## config.mk

```make
export PLATFORM = asap7
export DESIGN_NAME = dut_result_compactor_flat
export DESIGN_NICKNAME = d
export VERILOG_FILES = /design/src/rtl/dut_compactor_pkg.sv /design/src/rtl/dut_result_compactor_if.sv /design/src/rtl/sig_misr.sv /design/src/rtl/dut_result_compactor.sv /design/src/flat_wrapper.sv
export SDC_FILE = /design/constraint.sdc
export NUM_CORES = 1
export LEC_CHECK = 0
export BUFFER_PORTS_ARGS = -buffer_cell BUFx2_ASAP7_75t_R
export CORE_ASPECT_RATIO = 0.5
export CORE_MARGIN = 2.5
export CORE_UTILIZATION = 50
export CORNER = BC
export CTS_CLUSTER_SIZE = 20
export DETAILED_ROUTE_END_ITERATION = 8
export GPL_ROUTABILITY_DRIVEN = 0
export PLACE_DENSITY = 0.83
export SYNTH_ARGS = -nofsm -noshare
export SYNTH_HDL_FRONTEND = slang
export SYNTH_SLANG_ARGS = --single-unit
```

## constraint.sdc

```tcl
# times in ps, capacitances in fF
create_clock -name clk -period 240 [get_ports clk]
set_input_delay 12 -clock clk [delete_from_list [all_inputs] [get_ports clk]]
set_output_delay 12 -clock clk [all_outputs]
set_load 3 [all_outputs]
```

## src/rtl/dut_compactor_pkg.sv

```systemverilog
// Shared widths, MISR taps/seed, FSM state type and the single-step compaction function
// for the dut result compactor.
package dut_compactor_pkg;
  localparam int DATA_W = 30;
  localparam int CNT_W  = 16;
  localparam logic [DATA_W-1:0] SEED = 30'h0;
  localparam logic [DATA_W-1:0] POLY = 30'h00000053;

  typedef enum logic [1:0] {IDLE, RUN, DONE} state_t;

  // Shift left, fold the outgoing MSB back through the taps, then xor in the new word.
  function automatic logic [DATA_W-1:0] misr_next(input logic [DATA_W-1:0] sig,
                                                  input logic [DATA_W-1:0] data);
    return {sig[DATA_W-2:0], 1'b0} ^ (sig[DATA_W-1] ? POLY : '0) ^ data;
  endfunction
endpackage

```

## src/rtl/dut_result_compactor_if.sv

```systemverilog
// Run-control, result-beat and status signals of the compactor.
// COMPACTOR_XMASK_EN adds the xmask run parameter.
interface dut_result_compactor_if;
  import dut_compactor_pkg::*;

  logic              start;
  logic [CNT_W-1:0]  num_vectors;
  logic [DATA_W-1:0] golden;
  logic              in_valid;
  logic              in_ready;
  logic [DATA_W-1:0] in_data;
  logic              busy;
  logic              done;
  logic [DATA_W-1:0] signature;
  logic [CNT_W-1:0]  vec_count;
  logic              pass;
`ifdef COMPACTOR_XMASK_EN
  logic [DATA_W-1:0] xmask;

  modport master (output start, num_vectors, golden, xmask, in_valid, in_data,
                  input  in_ready, busy, done, signature, vec_count, pass);
  modport slave  (input  start, num_vectors, golden, xmask, in_valid, in_data,
                  output in_ready, busy, done, signature, vec_count, pass);
`else
  modport master (output start, num_vectors, golden, in_valid, in_data,
                  input  in_ready, busy, done, signature, vec_count, pass);
  modport slave  (input  start, num_vectors, golden, in_valid, in_data,
                  output in_ready, busy, done, signature, vec_count, pass);
`endif
endinterface

```

## src/rtl/sig_misr.sv

```systemverilog
// MISR signature register: load forces SEED, en folds one data word per cycle.
module sig_misr
  import dut_compactor_pkg::*;
(
  input  logic              clk,
  input  logic              rst,
  input  logic              load,
  input  logic              en,
  input  logic [DATA_W-1:0] data,
  output logic [DATA_W-1:0] sig,
  output logic [DATA_W-1:0] sig_next
);
  assign sig_next = misr_next(sig, data);

  always_ff @(posedge clk) begin
    if (rst || load) sig <= SEED;
    else if (en)     sig <= sig_next;
  end
endmodule

```

## src/rtl/dut_result_compactor.sv

```systemverilog
// Folds accepted dut result words into a MISR, counts them and compares the final
// signature with a golden value. Optional COMPACTOR_XMASK_EN masks don't-care bits.
module dut_result_compactor
  import dut_compactor_pkg::*;
(
  input logic                    clk,
  input logic                    rst,
  dut_result_compactor_if.slave  bus
);
  state_t            state_q, state_d;
  logic [CNT_W-1:0]  num_q, cnt_q;
  logic [DATA_W-1:0] golden_q, fold_data, sig, sig_nxt;
  logic              pass_q, start_acc, beat, last_beat;

`ifdef COMPACTOR_XMASK_EN
  logic [DATA_W-1:0] xmask_q;
  assign fold_data = bus.in_data & ~xmask_q;
`else
  assign fold_data = bus.in_data;
`endif

  assign beat      = bus.in_valid && (state_q == RUN);
  assign start_acc = bus.start && (state_q != RUN);
  // num_q bounds cnt_q, so the increment here can never wrap.
  assign last_beat = beat && ((cnt_q + CNT_W'(1)) == num_q);

  always_comb begin
    state_d = state_q;
    case (state_q)
      IDLE, DONE: if (bus.start) state_d = (bus.num_vectors == '0) ? DONE : RUN;
      RUN:        if (last_beat) state_d = DONE;
      default:    state_d = IDLE;
    endcase
  end

  always_ff @(posedge clk) begin
    if (rst) begin
      state_q  <= IDLE;
      num_q    <= '0;
      golden_q <= '0;
      cnt_q    <= '0;
      pass_q   <= 1'b0;
`ifdef COMPACTOR_XMASK_EN
      xmask_q  <= '0;
`endif
    end else begin
      state_q <= state_d;
      if (start_acc) begin
        num_q    <= bus.num_vectors;
        golden_q <= bus.golden;
        cnt_q    <= '0;
        pass_q   <= (bus.num_vectors == '0) && (bus.golden == SEED);
`ifdef COMPACTOR_XMASK_EN
        xmask_q  <= bus.xmask;
`endif
      end else if (beat) begin
        cnt_q <= cnt_q + CNT_W'(1);
        if (last_beat) pass_q <= (sig_nxt == golden_q);
      end
    end
  end

  sig_misr u_misr (
    .clk      (clk),
    .rst      (rst),
    .load     (start_acc),
    .en       (beat),
    .data     (fold_data),
    .sig      (sig),
    .sig_next (sig_nxt)
  );

  assign bus.in_ready  = (state_q == RUN);
  assign bus.busy      = (state_q == RUN);
  assign bus.done      = (state_q == DONE);
  assign bus.pass      = pass_q;
  assign bus.signature = sig;
  assign bus.vec_count = cnt_q;
endmodule

```

## src/flat_wrapper.sv

```systemverilog
// flat-port wrapper written by rule: the top's interface ports become plain ports
module dut_result_compactor_flat import dut_compactor_pkg::*;
  (clk, rst, bus_start, bus_num_vectors, bus_golden, bus_in_valid, bus_in_data, bus_in_ready, bus_busy, bus_done, bus_signature, bus_vec_count, bus_pass);
  dut_result_compactor_if bus_i ();
  input logic clk;
  input logic rst;
  input wire logic [$bits(bus_i.start)-1:0] bus_start;
  input wire logic [$bits(bus_i.num_vectors)-1:0] bus_num_vectors;
  input wire logic [$bits(bus_i.golden)-1:0] bus_golden;
  input wire logic [$bits(bus_i.in_valid)-1:0] bus_in_valid;
  input wire logic [$bits(bus_i.in_data)-1:0] bus_in_data;
  output wire logic [$bits(bus_i.in_ready)-1:0] bus_in_ready;
  output wire logic [$bits(bus_i.busy)-1:0] bus_busy;
  output wire logic [$bits(bus_i.done)-1:0] bus_done;
  output wire logic [$bits(bus_i.signature)-1:0] bus_signature;
  output wire logic [$bits(bus_i.vec_count)-1:0] bus_vec_count;
  output wire logic [$bits(bus_i.pass)-1:0] bus_pass;
  assign bus_i.start = bus_start;
  assign bus_i.num_vectors = bus_num_vectors;
  assign bus_i.golden = bus_golden;
  assign bus_i.in_valid = bus_in_valid;
  assign bus_i.in_data = bus_in_data;
  assign bus_in_ready = bus_i.in_ready;
  assign bus_busy = bus_i.busy;
  assign bus_done = bus_i.done;
  assign bus_signature = bus_i.signature;
  assign bus_vec_count = bus_i.vec_count;
  assign bus_pass = bus_i.pass;
  dut_result_compactor u_core (.clk(clk), .rst(rst), .bus(bus_i));
endmodule
```

[Yosys cells after proc, flatten, opt, wreduce, memory -nomap -nowiden]
Cells that the tools add are included.
Operators by class
  $add $sub $neg: 1
  equal/unequal tests: 7
  multiplexer cells: 8
  bitwise operators: 2
  reductions and logical operators: 14
Operators with widths (number)
  XOR 30 bit: 2
  equality test 30 bit: 1
  logical NOT 30 bit: 1
  adder 16 x 1 -> 16 bit (second input constant): 1
  equality test 16 bit: 1
  logical NOT 16 bit: 1
  2-to-1 mux 7 bit: 1
  2-to-1 mux 2 bit: 3
  logical AND 1 bit: 4
  != test 2 x 1 -> 1 bit (second input constant): 2
  case mux 2 bit (2 select lines): 1
  AND reduction 2 bit: 2
  nonzero test 2 bit: 2
  OR reduction 2 bit: 2
  2-to-1 mux 1 bit: 3
  equality test 2 x 1 -> 1 bit (second input constant): 1
  equality test 2 bit (second input constant): 1
  logical NOT 2 bit: 1
  != test 2 bit (second input constant): 1
  logical OR 1 bit: 1
Storage, ports and cells
  bits in registers: 95
  output and inout port bits: 50

[Logic depth before layout (Yosys ltp)]
Gate-level depths: netlist (run 1).
  word-level depth: 7
  gate-level depth with buffers: 9

[Modules after synthesis]
Synthesis (run 1) repeated with hierarchy kept, for this count alone.
Unflattened totals
  cell total of the unflattened synthesis: 565
  area total of the unflattened synthesis: 76.953 um^2
Modules (own cells, without submodules)
  dut_result_compactor: instances 1, cells an instance 388, area an instance 52.532 um^2
  sig_misr: instances 1, cells an instance 177, area an instance 24.422 um^2

[Worst setup path after synthesis (run 1)]
No wires, ideal clock.
  path type: reg2reg
  start: register u_core.cnt_q[5] (netlist: u_core.bus.vec_count[5])
  end: register u_core.pass_q (netlist: u_core.bus.pass)
  setup time: 12.4 ps
  arrival: 238.4 ps
  required time: 227.6 ps
  setup slack: -10.8 ps
  cell stages (with the launch flop): 10
  buffers on the path: 2
  clock period less this slack: 250.8 ps
  cells stage by stage: DFFHQNx1 -> BUFx6f -> OR5x1 -> BUFx6f -> OR4x2 -> OAI21x1 -> AND5x1 -> AND4x2 -> OA211x2 -> AOI211x1
Between the ends
  cells in the longest elaborated chain, start to end: 5
Ends and longest elaborated chain
  start, declared: line dut_result_compactor.sv:11  | logic [CNT_W-1:0] num_q, cnt_q;
  start signal, assigned: line dut_result_compactor.sv:57  | cnt_q <= cnt_q + CNT_W'(1);
  adder 16 x 1 -> 16 bit: line dut_result_compactor.sv:25  | assign last_beat = beat && ((cnt_q + CNT_W'(1)) == num_q);
  equality test 16 bit: line dut_result_compactor.sv:25
  logical AND 1 bit: line dut_result_compactor.sv:25
  nonzero test 2 bit (no line)
  AND reduction 2 bit (no line)
  end signal, assigned: line dut_result_compactor.sv:52  | pass_q <= (bus.num_vectors == '0) && (bus.golden == SEED);
  end signal, assigned: line dut_result_compactor.sv:58  | if (last_beat) pass_q <= (sig_nxt == golden_q);
  end, declared: line dut_result_compactor.sv:13  | logic pass_q, start_acc, beat, last_beat;
Every way passes these cells.
A chain may end at the register's enable or synchronous reset.

[Final worst setup path (run 1)]
  start: register u_core.cnt_q[4] (netlist: u_core.bus.vec_count[4])
  end: register u_core.pass_q (netlist: u_core.bus.pass)
Same word-level chain as after synthesis.

==> impl_metrics.sql, run 1 <==
INSERT INTO impl_metrics (metric_group, metric, value, unit) VALUES
('place', 'io_buffer_count', '129', ''),
('final_layout', 'insertedDiodeCount', '0', ''),
('floorplan', 'std_cell_rows', '31', ''),
('floorplan', 'die_span_y', '13.68', 'microns'),
('yosys', 'synth_comb_area_leader', 'simple AND/OR/NAND/NOR gates', ''),
('setup_path', 'critical_path.n_buffers_inverters', '2', ''),
('yosys', 'synthesis.area', '75.31', 'sq um'),
('place', 'post_dp_cell_area', '87.44', 'sq um'),
('yosys', 'synth.yosys.warnings', '1', ''),
('floorplan', 'placeable_core_region', '144.6', 'sq um'),
('sta', 'finalMaxSlewViolations', '0', ''),
('route', 'postRouteWirelength', '1998', 'microns'),
('floorplan', 'floorplan.initialDensity', '52.07', '%'),
('floorplan', 'floorplan.io_pins', '130', ''),
('clock_network', 'tritoncts', 'done', ''),
('power', 'total_power', '1493', 'uW'),
('route', 'm3_length', '959', 'microns'),
('power', 'leakage_component_of_the_power', '0.06961', 'uW'),
('route', 'antenna_violating_nets_post_route', '0', ''),
('setup_path', 'cp_top_family', 'simple AND/OR/NAND/NOR gates', ''),
('sta', 'report.final.setup_viol', '1', ''),
('clock_network', 'cts.sink_count', '95', ''),
('yosys', 'fraction_of_the_mapped_netlist_area_in_adder_cells', '0', '%'),
('power', 'ir_worst_vdd', '5569', 'uV'),
('setup_path', 'worstPathArrival', '283', 'ps'),
('yosys', 'avgSynthCellArea', '0.1372', 'sq um'),
('global_route', 'total_routing_usage_gr', '7.743', '%'),
('setup_path', 'timing.rr.end', 'u_core.bus.pass$_SDFFE_PP0P_', ''),
('yosys', 'synth_simple_gate_area_share', '21.45', '%'),
('route', 'wl_per_cell', '2.276', 'microns'),
('setup_path', 'reg2reg_slack', '-4', 'ps'),
('setup_path', 'cp_slowest_cell', 'OR5x1_ASAP7_75t_R', ''),
('place', 'detailedPlace.worstSlack', '-8.758', 'ps'),
('route', 'm4RoutedLength', '199', 'microns'),
('yosys', 'synthesis.nets', '629', ''),
('yosys', 'post_synthesis_sequential_element_count', '95', ''),
('yosys', 'yosys.area_share.xor_xnor', '16.84', '%'),
('floorplan', 'design.die.area', '305.8', 'sq um'),
('yosys', 'yosysSeqAreaShare', '36.79', '%'),
('global_route', 'grt_max_degree', '49', ''),
('sta', 'finalHoldViolations', '0', ''),
('clock_network', 'cts_inserted_buffers', '9', ''),
('route', 'first_iter_violations', '107', ''),
('status', 'status', 'complete, but fails checks', ''),
('sta', 'max_clock_freq', '4107', 'MHz'),
('power', 'p_per_area', '15070', 'nW/um^2'),
('setup_path', 'worstSetupEndpointType', 'flop', ''),
('hold_path', 'hp-class', 'in2reg', ''),
('route', 'm2_length', '665', 'microns'),
('clock_network', 'root_buffer', 'BUFx4_ASAP7_75t_R', ''),
('yosys', 'most_used_flip_flop_cell_after_synthesis', 'DFFHQNx1_ASAP7_75t_R', ''),
('setup_path', 'crit_chain', 'BUFx3, OR5x1, BUFx3, OR2x2, OA211x2, AND5x1, AND4x2, OA211x2, AOI211x1', ''),
('clock_network', 'clkTransAtPathRegs', '24', 'ps'),
('setup_path', 'critPathMaxStageDelay', '43', 'ps'),
('sta', 'final.period_utilization', '101.5', '%'),
('setup_path', 'r2r-start', 'u_core.bus.vec_count[4]$_SDFFE_PP0P_', ''),
('sta', 'fin_tns_setup', '-3.510', 'ps'),
('status', 'failed_checks', 'setup timing', ''),
('setup_path', 'worstPathRequired', '279', 'ps'),
('yosys', 'netlist-cell-type-count', '36', ''),
('sta', 'fin_ws', '-3.510', 'ps'),
('yosys', 'post_synthesis_compound_gate_area_fraction', '18.39', '%'),
('final_layout', 'fin_nets', '891', ''),
('floorplan', 'die-width', '22.36', 'microns'),
('setup_path', 'worstPathMaxFanout', '4', ''),
('global_route', 'grt_overflow_total', '0', ''),
('hold_path', 'min_delay_path_depth', '3', ''),
('route', 'routed-via-count', '6158', ''),
('global_route', 'grt_first_pass_wirelength', '3034', 'microns'),
('yosys', 'ys_async_sr_fraction', '0', '%'),
('route', 'drtPass1Iterations', '4', '');
[sequential cells by signal, summed over array words and instances (netlist names)]
register	cells
u_core.state_q	2
u_core.bus.vec_count	16
u_core.num_q	16
u_core.bus.pass	1
u_core.u_misr.sig	30
u_core.golden_q	30
[layer usage]
layer	GRT usage (%)	vias up
M6	0	2
M5	3.570	2
M1	-	2406
M4	3.090	123
M7	0	-
M2	14.77	3251
M3	16.26	374
[synthesized netlist by cell type (2+ instances only)]
library cell | count | area, sq um
OR2x2_ASAP7_75t_R | 37 | 3.237
INVx1_ASAP7_75t_R | 54 | 2.362
DFFHQNx1_ASAP7_75t_R | 95 | 27.70
OA21x2_ASAP7_75t_R | 6 | 0.6124
AND5x1_ASAP7_75t_R | 4 | 0.4666
OA211x2_ASAP7_75t_R | 81 | 9.448
OR2x4_ASAP7_75t_R | 2 | 0.2333
OAI22x1_ASAP7_75t_R | 4 | 0.5832
OAI21x1_ASAP7_75t_R | 10 | 1.166
AND2x2_ASAP7_75t_R | 11 | 0.9623
AND3x1_ASAP7_75t_R | 11 | 0.9623
AO21x1_ASAP7_75t_R | 3 | 0.2624
XNOR2x2_ASAP7_75t_R | 73 | 11.71
OR3x1_ASAP7_75t_R | 16 | 1.400
XOR2x2_ASAP7_75t_R | 5 | 0.8019
NOR2x1_ASAP7_75t_R | 7 | 0.6124
AO22x1_ASAP7_75t_R | 2 | 0.2624
AOI21x1_ASAP7_75t_R | 2 | 0.2333
OR4x1_ASAP7_75t_R | 16 | 1.633
NOR3x1_ASAP7_75t_R | 2 | 0.3208
BUFx2_ASAP7_75t_R | 31 | 2.260
OR5x1_ASAP7_75t_R | 10 | 1.166
OR3x4_ASAP7_75t_R | 2 | 0.2624
NAND2x1_ASAP7_75t_R | 51 | 4.461
OA31x2_ASAP7_75t_R | 2 | 0.4374
BUFx6f_ASAP7_75t_R | 2 | 0.2916
[metrics by stage]
stage / cells / util [%] / hold WS (ps)
floorplan: 549 / - / 7.265
global placement: 744 / 60.45 / 23.84
detailed placement: 744 / 60.45 / 23.86
CTS: 872 / 68.20 / 0.1232
global route: 878 / 68.52 / 0.1476
finish: 878 / 68.52 / 0.8027
[cells by family (layout without fill, tap and decap cells)]
| logic type | after synthesis | after routing |
|---|---|---|
| compound gates | 115 | 115 |
| xor+xnor | 79 | 79 |
| buf+inv | 87 | 354 |
| flops | 95 | 95 |
| simple gates | 173 | 173 |
[worst register-to-register path, stage delays in order (launching register included)]
cell	delay, ps
DFFHQNx1_ASAP7_75t_R	41
BUFx3_ASAP7_75t_R	18
OR5x1_ASAP7_75t_R	44
BUFx3_ASAP7_75t_R	20
OR2x2_ASAP7_75t_R	16
OA211x2_ASAP7_75t_R	25
AND5x1_ASAP7_75t_R	17
AND4x2_ASAP7_75t_R	17
OA211x2_ASAP7_75t_R	26
AOI211x1_ASAP7_75t_R	11
[layout by cell type, fill, tap and decap left out, types with 3 or more instances in the layout]
cell type             count
BUFx3_ASAP7_75t_R        37
OAI21x1_ASAP7_75t_R      10
XOR2x2_ASAP7_75t_R        5
BUFx4_ASAP7_75t_R         9
INVx1_ASAP7_75t_R        54
BUFx6f_ASAP7_75t_R        4
NOR2x1_ASAP7_75t_R        7
OR3x1_ASAP7_75t_R        16
OA211x2_ASAP7_75t_R      81
OR2x2_ASAP7_75t_R        37
OR5x1_ASAP7_75t_R         9
AND5x1_ASAP7_75t_R        4
AND3x1_ASAP7_75t_R       11
OR4x1_ASAP7_75t_R        16
XNOR2x2_ASAP7_75t_R      73
NAND2x1_ASAP7_75t_R      50
AND2x2_ASAP7_75t_R       11
OA21x2_ASAP7_75t_R        6
DFFHQNx1_ASAP7_75t_R     95
OAI22x1_ASAP7_75t_R       4
BUFx2_ASAP7_75t_R       244
AO21x1_ASAP7_75t_R        3
[what timing repair did]
action | 4_1_cts | 5_1_grt
hold buffers | 109 | 5
endpoints found under the setup margin | 1 | 3
gates resized for setup | 2 | 1
setup buffers | 3 | 1
hold endpoints to repair | 61 | 5
pin swaps | 9 | 6
[layout make-up]
cell class,count,area (sq um)
inverter,54,2.362
fill,704,45.53
timing repair buffer,284,21.53
sequential,95,27.70
clock inverter,4,0.8748
clock buffer,12,1.866
multi-input combinational,367,42.95
tap,62,1.808
[worst max path at each step]
stage                                         start                            to
6_report       u_core.bus.vec_count[4]$_SDFFE_PP0P_  u_core.bus.pass$_SDFFE_PP0P_
5_1_grt        u_core.bus.vec_count[4]$_SDFFE_PP0P_  u_core.bus.pass$_SDFFE_PP0P_
4_1_cts        u_core.bus.vec_count[5]$_SDFFE_PP0P_  u_core.bus.pass$_SDFFE_PP0P_
3_5_place_dp   u_core.bus.vec_count[4]$_SDFFE_PP0P_  u_core.bus.pass$_SDFFE_PP0P_
3_3_place_gp   u_core.bus.vec_count[3]$_SDFFE_PP0P_  u_core.bus.pass$_SDFFE_PP0P_
2_1_floorplan  u_core.bus.vec_count[3]$_SDFFE_PP0P_  u_core.bus.pass$_SDFFE_PP0P_
[power breakdown]
| group | internal (uW) | total, uW | leakage (uW) | switching [uW] |
|---|---|---|---|---|
| Clock | 222 | 457 | 0.00203 | 235 |
| Combinational | 221 | 365 | 0.0521 | 144 |
| Sequential | 638 | 671 | 0.0154 | 33.2 |
| Total | 1080 | 1490 | 0.0696 | 412 |
No activity file was read; power rests on OpenSTA's default activity.
==> inputs of run 2 (changes only) <==
- ABC_AREA: default -> 1
==> impl_metrics.sql, run 2 <==
INSERT INTO impl_metrics (metric_group, metric, value, unit) VALUES
('status', 'status', 'complete, no violations', ''),
('yosys', 'netlist-cell-type-count', '29', ''),
('global_route', 'total_routing_usage_gr', '7.473', '%'),
('power', 'leakage_component_of_the_power', '0.07003', 'uW'),
('final_layout', 'layout.cells.most_common_list', '226 x BUFx2_ASAP7_75t_R, 92 x DFFHQNx1_ASAP7_75t_R, 87 x INVx1_ASAP7_75t_R', ''),
('global_route', 'number_of_global_route_vias_before_repair', '6327', ''),
('setup_path', 'path_class', 'reg2reg', ''),
('floorplan', 'design.die.area', '323.6', 'sq um'),
('route', 'wl_per_cell', '2.153', 'microns'),
('clock_network', 'clockBufferDepth', '2', ''),
('clock_network', 'cts.sink_count', '95', ''),
('clock_network', 'clkTransAtPathRegs', '21', 'ps'),
('final_layout', 'post_route_cells_drive_above_1_share', '58.44', '%'),
('hold_path', 'hp-class', 'in2reg', ''),
('floorplan', 'die_span_y', '14.03', 'microns'),
('yosys', 'synth.yosys.warnings', '1', ''),
('yosys', 'netlist_top_cells_area', 'DFFHQNx1_ASAP7_75t_R 34%, XOR2x2_ASAP7_75t_R 12%, OA21x2_ASAP7_75t_R 9.5%', ''),
('floorplan', 'placeable_core_region', '155.4', 'sq um'),
('sta', 'clock_skews', '4.158', 'ps'),
('power', 'total_power', '1555', 'uW'),
('clock_network', 'worst_skew_pair_latency', '50', 'ps'),
('setup_path', 'worstPathArrival', '279', 'ps'),
('route', 'routed-via-count', '6357', ''),
('power', 'ir_worst_vdd', '4709', 'uV'),
('yosys', 'yosysMostFrequentCell', 'DFFHQNx1_ASAP7_75t_R', ''),
('setup_path', 'reg2reg_slack', '2', 'ps'),
('clock_network', 'cts_inserted_buffers', '9', ''),
('setup_path', 'critPathMaxStageDelay', '47', 'ps'),
('route', 'first_iter_violations', '139', ''),
('clock_network', 'cts_max_level', '3', ''),
('yosys', 'most_used_flip_flop_cell_after_synthesis', 'DFFHQNx1_ASAP7_75t_R', ''),
('sta', 'final.period_utilization', '99.23', '%'),
('final_layout', 'top_regs', 'u_core.golden_q (30), u_core.u_misr.sig (30)', ''),
('clock_network', 'root_buffer', 'BUFx4_ASAP7_75t_R', ''),
('final_layout', 'syn_to_final_growth', '26.04', '%'),
('floorplan', 'floorplan.initialDensity', '52.51', '%'),
('floorplan', 'die-width', '23.06', 'microns'),
('setup_path', 'worstPathRequired', '281', 'ps'),
('yosys', 'avgSynthCellArea', '0.1293', 'sq um'),
('route', 'postRouteWirelength', '2013', 'microns'),
('yosys', 'synth_top_cell_area_share', '33.96', '%'),
('floorplan', 'floorplan.io_pins', '130', ''),
('run', 'max_cap_viol_count', '0', ''),
('final_layout', 'fin_nets', '947', ''),
('place', 'io_buffer_count', '129', ''),
('yosys', 'ys_async_sr_fraction', '0', '%'),
('setup_path', 'worstSetupEndpointType', 'flop', ''),
('sta', 'worstMarginPinSlew', '112.7', 'ps'),
('sta', 'finalHoldViolations', '0', ''),
('route', 'drtPass1Iterations', '4', ''),
('sta', 'final.hold.worst_slack', '0.6701', 'ps'),
('sta', 'finalCriticalPeriod', '238.1', 'ps'),
('sta', 'rsz0062_at_grt', 'yes', ''),
('setup_path', 'crit_top_cell', 'NOR2x2_ASAP7_75t_R', ''),
('sta', 'maxSlewHeadroom', '64.78', '%'),
('setup_path', 'cp_top_family', 'simple AND/OR/NAND/NOR gates', ''),
('clock_network', 'tritoncts', 'done', ''),
('route', 'drc_violations', '0', ''),
('final_layout', 'fillCellCount', '720', ''),
('setup_path', 'cp_slowest_cell', 'DFFHQNx1_ASAP7_75t_R', ''),
('final_layout', 'insertedDiodeCount', '0', ''),
('yosys', 'synthDominantAreaCellType', 'DFFHQNx1_ASAP7_75t_R', ''),
('sta', 'finalMaxSlewViolations', '0', ''),
('final_layout', 'final_common_cell', 'BUFx2_ASAP7_75t_R', ''),
('global_route', 'grt_max_degree', '46', ''),
('power', 'p_per_area', '15120', 'nW/um^2'),
('floorplan', 'std_cell_rows', '32', ''),
('yosys', 'post_synthesis_sequential_element_count', '95', ''),
('yosys', 'yosysSeqAreaShare', '33.96', '%'),
('global_route', 'grt_first_pass_wirelength', '3146', 'microns'),
('sta', 'report.final.setup_viol', '0', ''),
('setup_path', 'worstPathMaxFanout', '4', ''),
('yosys', 'post_synth_inst_count', '631', ''),
('yosys', 'synthesis.area', '81.58', 'sq um'),
('global_route', 'grt_overflow_total', '0', ''),
('route', 'antenna_violating_nets_post_route', '0', ''),
('setup_path', 'crit_chain', 'NOR2x2, NAND2x2, NOR2x2, BUFx6f, AOI21x1, NOR2x2, XOR2x1, OAI21x1, NOR2x2, NAND2x2, INVx2, NAND2x1, AOI21x1, NOR2x2', ''),
('sta', 'max_clock_freq', '4199', 'MHz'),
('route', 'route.detailed.vias_per_inst', '6.799', ''),
('yosys', 'synthesis.nets', '711', ''),
('place', 'numPlacedInstances', '820', ''),
('yosys', 'yosys-top-cells-count', '95 x DFFHQNx1_ASAP7_75t_R, 87 x INVx1_ASAP7_75t_R, 76 x OA21x2_ASAP7_75t_R', ''),
('final_layout', 'final_cell_count_no_fill', '935', ''),
('setup_path', 'worst_setup_path_start_kind', 'flop', ''),
('setup_path', 'critical_path.n_buffers_inverters', '2', ''),
('place', 'dp_hpwl', '1522', 'microns');
==> run 2: cell count changes after synthesis, moves of 10 or more <==
cell / before / now
AOI21x1_ASAP7_75t_R: 2 / 19
NAND2x1_ASAP7_75t_R: 51 / 74
OA21x2_ASAP7_75t_R: 6 / 76
OR3x1_ASAP7_75t_R: 16 / 0
OR4x1_ASAP7_75t_R: 16 / 6
XOR2x2_ASAP7_75t_R: 5 / 61
OA211x2_ASAP7_75t_R: 81 / 51
OR2x2_ASAP7_75t_R: 37 / 2
INVx1_ASAP7_75t_R: 54 / 87
XNOR2x2_ASAP7_75t_R: 73 / 11
NOR2x1_ASAP7_75t_R: 7 / 34
==> run 2: final cells by class <==
type / instances / area (sq um) / area share (%)
clock buffer: 12 / 2.027 / 1.971
clock inverter: 3 / 0.2187 / 0.2127
inverter: 91 / 4.155 / 4.041
multi-input combinational: 412 / 47.39 / 46.09
sequential: 95 / 27.75 / 26.99
tap: 64 / 1.866 / 1.815
timing repair buffer: 258 / 19.42 / 18.89
==> run 2: metal layers <==
layer	wire length [microns]	global-route usage, %
M7	0	0
M4	152	2.607
M2	686	13.86
M3	1002	16.04
M5	171	3.768
M6	0	0
==> run 2: final timing paths <==
kind,start,endpoint,cells past startpoint
worst max-delay path,u_core.bus.vec_count[0]$_SDFFE_PP0P_,u_core.bus.pass$_SDFFE_PP0P_,14
worst min-delay path,bus_golden[6],u_core.golden_q[6]$_SDFFE_PP0P_,5
worst max register to register,u_core.bus.vec_count[0]$_SDFFE_PP0P_,u_core.bus.pass$_SDFFE_PP0P_,14
worst min register to register,u_core.golden_q[15]$_SDFFE_PP0P_,u_core.golden_q[15]$_SDFFE_PP0P_,2
==> run 2: stage by stage <==
stage          setup TNS [ps]  util, %  cell area, sq um  setup slack [ps]
2_1_floorplan          -16.99        -             81.68            -10.00
3_3_place_gp                0    59.96             93.15             5.590
3_5_place_dp                0    59.96             93.15             1.149
4_1_cts                     0    65.72             102.1             2.456
5_1_grt                -11.34    66.18             102.8            -8.607
6_report                    0    66.18             102.8             1.854
==> run 2: logic make-up (layout without fill, tap and decap cells) <==
group	count (synthesis)	in the layout	share of synthesized area (%)
AOI/OAI and AO/OA	171	171	22.77
and+or+nand+nor	167	167	20.45
buffers and inverters	124	364	8.239
DFF	95	95	33.96
xor gates and xnor gates	74	74	14.58
==> run 2: timing repair <==
action                                 in CTS  in global routing
hold buffers                               92                  5
gates resized for setup                     0                  2
endpoints found under the hold margin      49                  5
setup buffers                               0                  3
setup endpoints to repair                   0                  2
==> run 2: where the power goes <==
group | switching, uW | internal, uW
combinational | 195 | 237
clock | 213 | 235
sequential | 28.2 | 647
total | 436 | 1120
==> run 2: tightest hold or removal path: cells and delay by family <==
kind | cells | cell delay, ps
buffers and inverters | 4 | 43
AO/OA/AOI/OAI | 1 | 8
==> inputs of run 3 (changes only) <==
- SETUP_SLACK_MARGIN: default -> 15.0
==> impl_metrics.sql, run 3 (synthesized netlist as in run 2, its figures left out) <==
INSERT INTO impl_metrics (metric_group, metric, value, unit) VALUES
('sta', 'final.period_utilization', '98.28', '%'),
('route', 'first_iter_violations', '156', ''),
('route', 'wl_per_cell', '2.155', 'microns'),
('power', 'leakage_component_of_the_power', '0.07024', 'uW'),
('clock_network', 'clkTransAtPathRegs', '21', 'ps'),
('setup_path', 'worstSetupEndpointType', 'flop', ''),
('floorplan', 'die_span_y', '14.03', 'microns'),
('clock_network', 'cts_max_level', '3', ''),
('route', 'drc_violations', '0', ''),
('final_layout', 'fin_nets', '949', ''),
('route', 'drtPass1Iterations', '4', ''),
('global_route', 'global_route.peak_usage_layer', 'M3', ''),
('setup_path', 'timing.rr.end', 'u_core.bus.pass$_SDFFE_PP0P_', ''),
('final_layout', 'insertedDiodeCount', '0', ''),
('place', 'dp_hpwl', '1522', 'microns'),
('run', 'max_cap_viol_count', '0', ''),
('setup_path', 'path_class', 'reg2reg', ''),
('final_layout', 'layout.cells.most_common_list', '226 x BUFx2_ASAP7_75t_R, 92 x DFFHQNx1_ASAP7_75t_R, 86 x INVx1_ASAP7_75t_R', ''),
('final_layout', 'syn_to_final_growth', '26.17', '%'),
('final_layout', 'utilization', '66.24', '%'),
('hold_path', 'hp-class', 'in2reg', ''),
('floorplan', 'floorplan.io_pins', '130', ''),
('route', 'postRouteWirelength', '2019', 'microns'),
('sta', 'rsz0062_at_grt', 'yes', ''),
('clock_network', 'root_buffer', 'BUFx4_ASAP7_75t_R', ''),
('floorplan', 'die-width', '23.06', 'microns'),
('sta', 'report.final.setup_viol', '0', ''),
('place', 'detailedPlace.worstSlack', '1.149', 'ps'),
('final_layout', 'final-seq-area', '27.75', 'sq um'),
('sta', 'finalMaxSlewViolations', '0', ''),
('hold_path', 'timing.hold.worst_endpoint', 'u_core.golden_q[6]$_SDFFE_PP0P_', ''),
('final_layout', 'area_of_the_multi_input_gates', '47.33', 'sq um'),
('hold_path', 'min_delay_path_depth', '5', ''),
('sta', 'fin_ws', '4.123', 'ps'),
('power', 'ir_worst_vdd', '4708', 'uV'),
('global_route', 'grtUsagem4', '2.607', '%'),
('place', 'post_dp_cell_area', '93.15', 'sq um'),
('clock_network', 'worst_skew_pair_latency', '50', 'ps'),
('global_route', 'grt.m2_usage', '13.94', '%'),
('hold_path', 'hold_path_startpoint', 'bus_golden[6]', ''),
('final_layout', 'top_regs', 'u_core.golden_q (30), u_core.u_misr.sig (30)', ''),
('floorplan', 'design.die.area', '323.6', 'sq um'),
('setup_path', 'worst_setup_path_start_kind', 'flop', ''),
('clock_network', 'clockBufferDepth', '2', ''),
('setup_path', 'worstPathMaxFanout', '4', ''),
('final_layout', 'final_common_cell', 'BUFx2_ASAP7_75t_R', ''),
('clock_network', 'cts.sink_count', '95', ''),
('setup_path', 'worstPathArrival', '277', 'ps'),
('power', 'total_power', '1556', 'uW'),
('floorplan', 'std_cell_rows', '32', ''),
('global_route', 'grt_overflow_total', '0', ''),
('place', 'io_buffer_count', '129', ''),
('global_route', 'total_routing_usage_gr', '7.494', '%'),
('clock_network', 'tritoncts', 'done', ''),
('global_route', 'grt_first_pass_wirelength', '3156', 'microns'),
('sta', 'maxSlewHeadroom', '64.97', '%'),
('sta', 'worstMarginPinSlew', '112.1', 'ps'),
('final_layout', 'fillCellCount', '721', ''),
('sta', 'max_clock_freq', '4240', 'MHz'),
('sta', 'finalCriticalPeriod', '235.9', 'ps'),
('setup_path', 'worstPathRequired', '281', 'ps'),
('setup_path', 'reg2reg_slack', '4', 'ps'),
('route', 'antenna_violating_nets_post_route', '0', ''),
('clock_network', 'cts_inserted_buffers', '9', ''),
('floorplan', 'placeable_core_region', '155.4', 'sq um'),
('floorplan', 'floorplan.initialDensity', '52.51', '%'),
('status', 'status', 'complete, no violations', ''),
('sta', 'finalHoldViolations', '0', ''),
('route', 'route.detailed.vias_per_inst', '6.810', ''),
('global_route', 'number_of_global_route_vias_before_repair', '6350', ''),
('route', 'routed-via-count', '6381', ''),
('power', 'p_per_area', '15120', 'nW/um^2'),
('global_route', 'm3_usage', '16.06', '%'),
('global_route', 'grt_max_degree', '46', ''),
('final_layout', 'post_route_cells_drive_above_1_share', '58.53', '%'),
('setup_path', 'r2r-start', 'u_core.bus.vec_count[2]$_SDFFE_PP0P_', ''),
('final_layout', 'stdcell_area', '102.9', 'sq um'),
('setup_path', 'worst_r2r_path_depth', '14', ''),
('sta', 'clock_skews', '3.999', 'ps');
run 3: cell count changes in the layout (fill, tap and decap cells not counted), sizes merged:
cell / previous run / this run
BUF: 270 / 272
run 3: routing by layer:
layer / share of wire [%] / routed length (microns) / vias up
M5: 8.6 / 174 / 0
M6: 0 / 0 / 0
M4: 7.6 / 153 / 131
M3: 50 / 1004 / 371
M2: 34 / 687 / 3358
M1: - / - / 2521
M7: 0 / 0 / -
run 3: report_power, final:
part | internal, uW | switching (uW)
logic | 237 | 195
registers | 647 | 28.2
clock network | 235 | 213
total | 1120 | 437
run 3: worst max-delay path: stages, from the launching register on:
cell and delay [ps]:
DFFHQNx2_ASAP7_75t_R 58, INVx8_ASAP7_75t_R 10, NAND2x2_ASAP7_75t_R 12, NOR2x2_ASAP7_75t_R 16, BUFx3_ASAP7_75t_R 20, AOI21x1_ASAP7_75t_R 11
INVx1_ASAP7_75t_R 13, AOI21x1_ASAP7_75t_R 9, OAI21x1_ASAP7_75t_R 12, NOR3x1_ASAP7_75t_R 13, NAND2x2_ASAP7_75t_R 16, INVx2_ASAP7_75t_R 6
NAND2x1_ASAP7_75t_R 9, AOI21x1_ASAP7_75t_R 11, NOR2x2_ASAP7_75t_R 9
run 3: worst max path at each step:
stage	from	to	slack [ps]	cells past startpoint
floorplan	u_core.bus.vec_count[0]$_SDFFE_PP0P_	u_core.bus.pass$_SDFFE_PP0P_	-10	15
global placement	u_core.bus.vec_count[0]$_SDFFE_PP0P_	u_core.bus.pass$_SDFFE_PP0P_	6	14
detailed placement	u_core.bus.vec_count[0]$_SDFFE_PP0P_	u_core.bus.pass$_SDFFE_PP0P_	1	14
CTS	u_core.bus.vec_count[1]$_SDFFE_PP0P_	u_core.bus.pass$_SDFFE_PP0P_	5	13
global route	u_core.bus.vec_count[2]$_SDFFE_PP0P_	u_core.bus.pass$_SDFFE_PP0P_	-5	14
finish	u_core.bus.vec_count[2]$_SDFFE_PP0P_	u_core.bus.pass$_SDFFE_PP0P_	4	14
run 3: final cells by class:
| class | count | area share (%) |
|---|---|---|
| clock buffers | 12 | 1.969 |
| clock inverters | 3 | 0.2125 |
| inverters | 91 | 4.052 |
| multi-input cells | 412 | 45.98 |
| flip-flops and latches | 95 | 26.96 |
| well taps | 64 | 1.813 |
| repair buffers | 260 | 19.01 |
run 3: through the flow:
step / TNS [ps] / hold WS [ps] / std cells
detailed placement: 0 / 25.54 / 820
floorplan: -16.99 / 6.734 / 631
global route: -6.013 / 0.2472 / 937
finish: 0 / 0.6797 / 937
CTS: 0 / 0.06634 / 931
global placement: 0 / 25.35 / 820
run 3: repair_timing:
item	CTS	global route
pin swaps	6	5
endpoints found under the hold margin	49	5
endpoints found under the setup margin	3	3
hold buffers	92	5
resized for setup	0	1
setup buffers	4	1
gates cloned	0	0
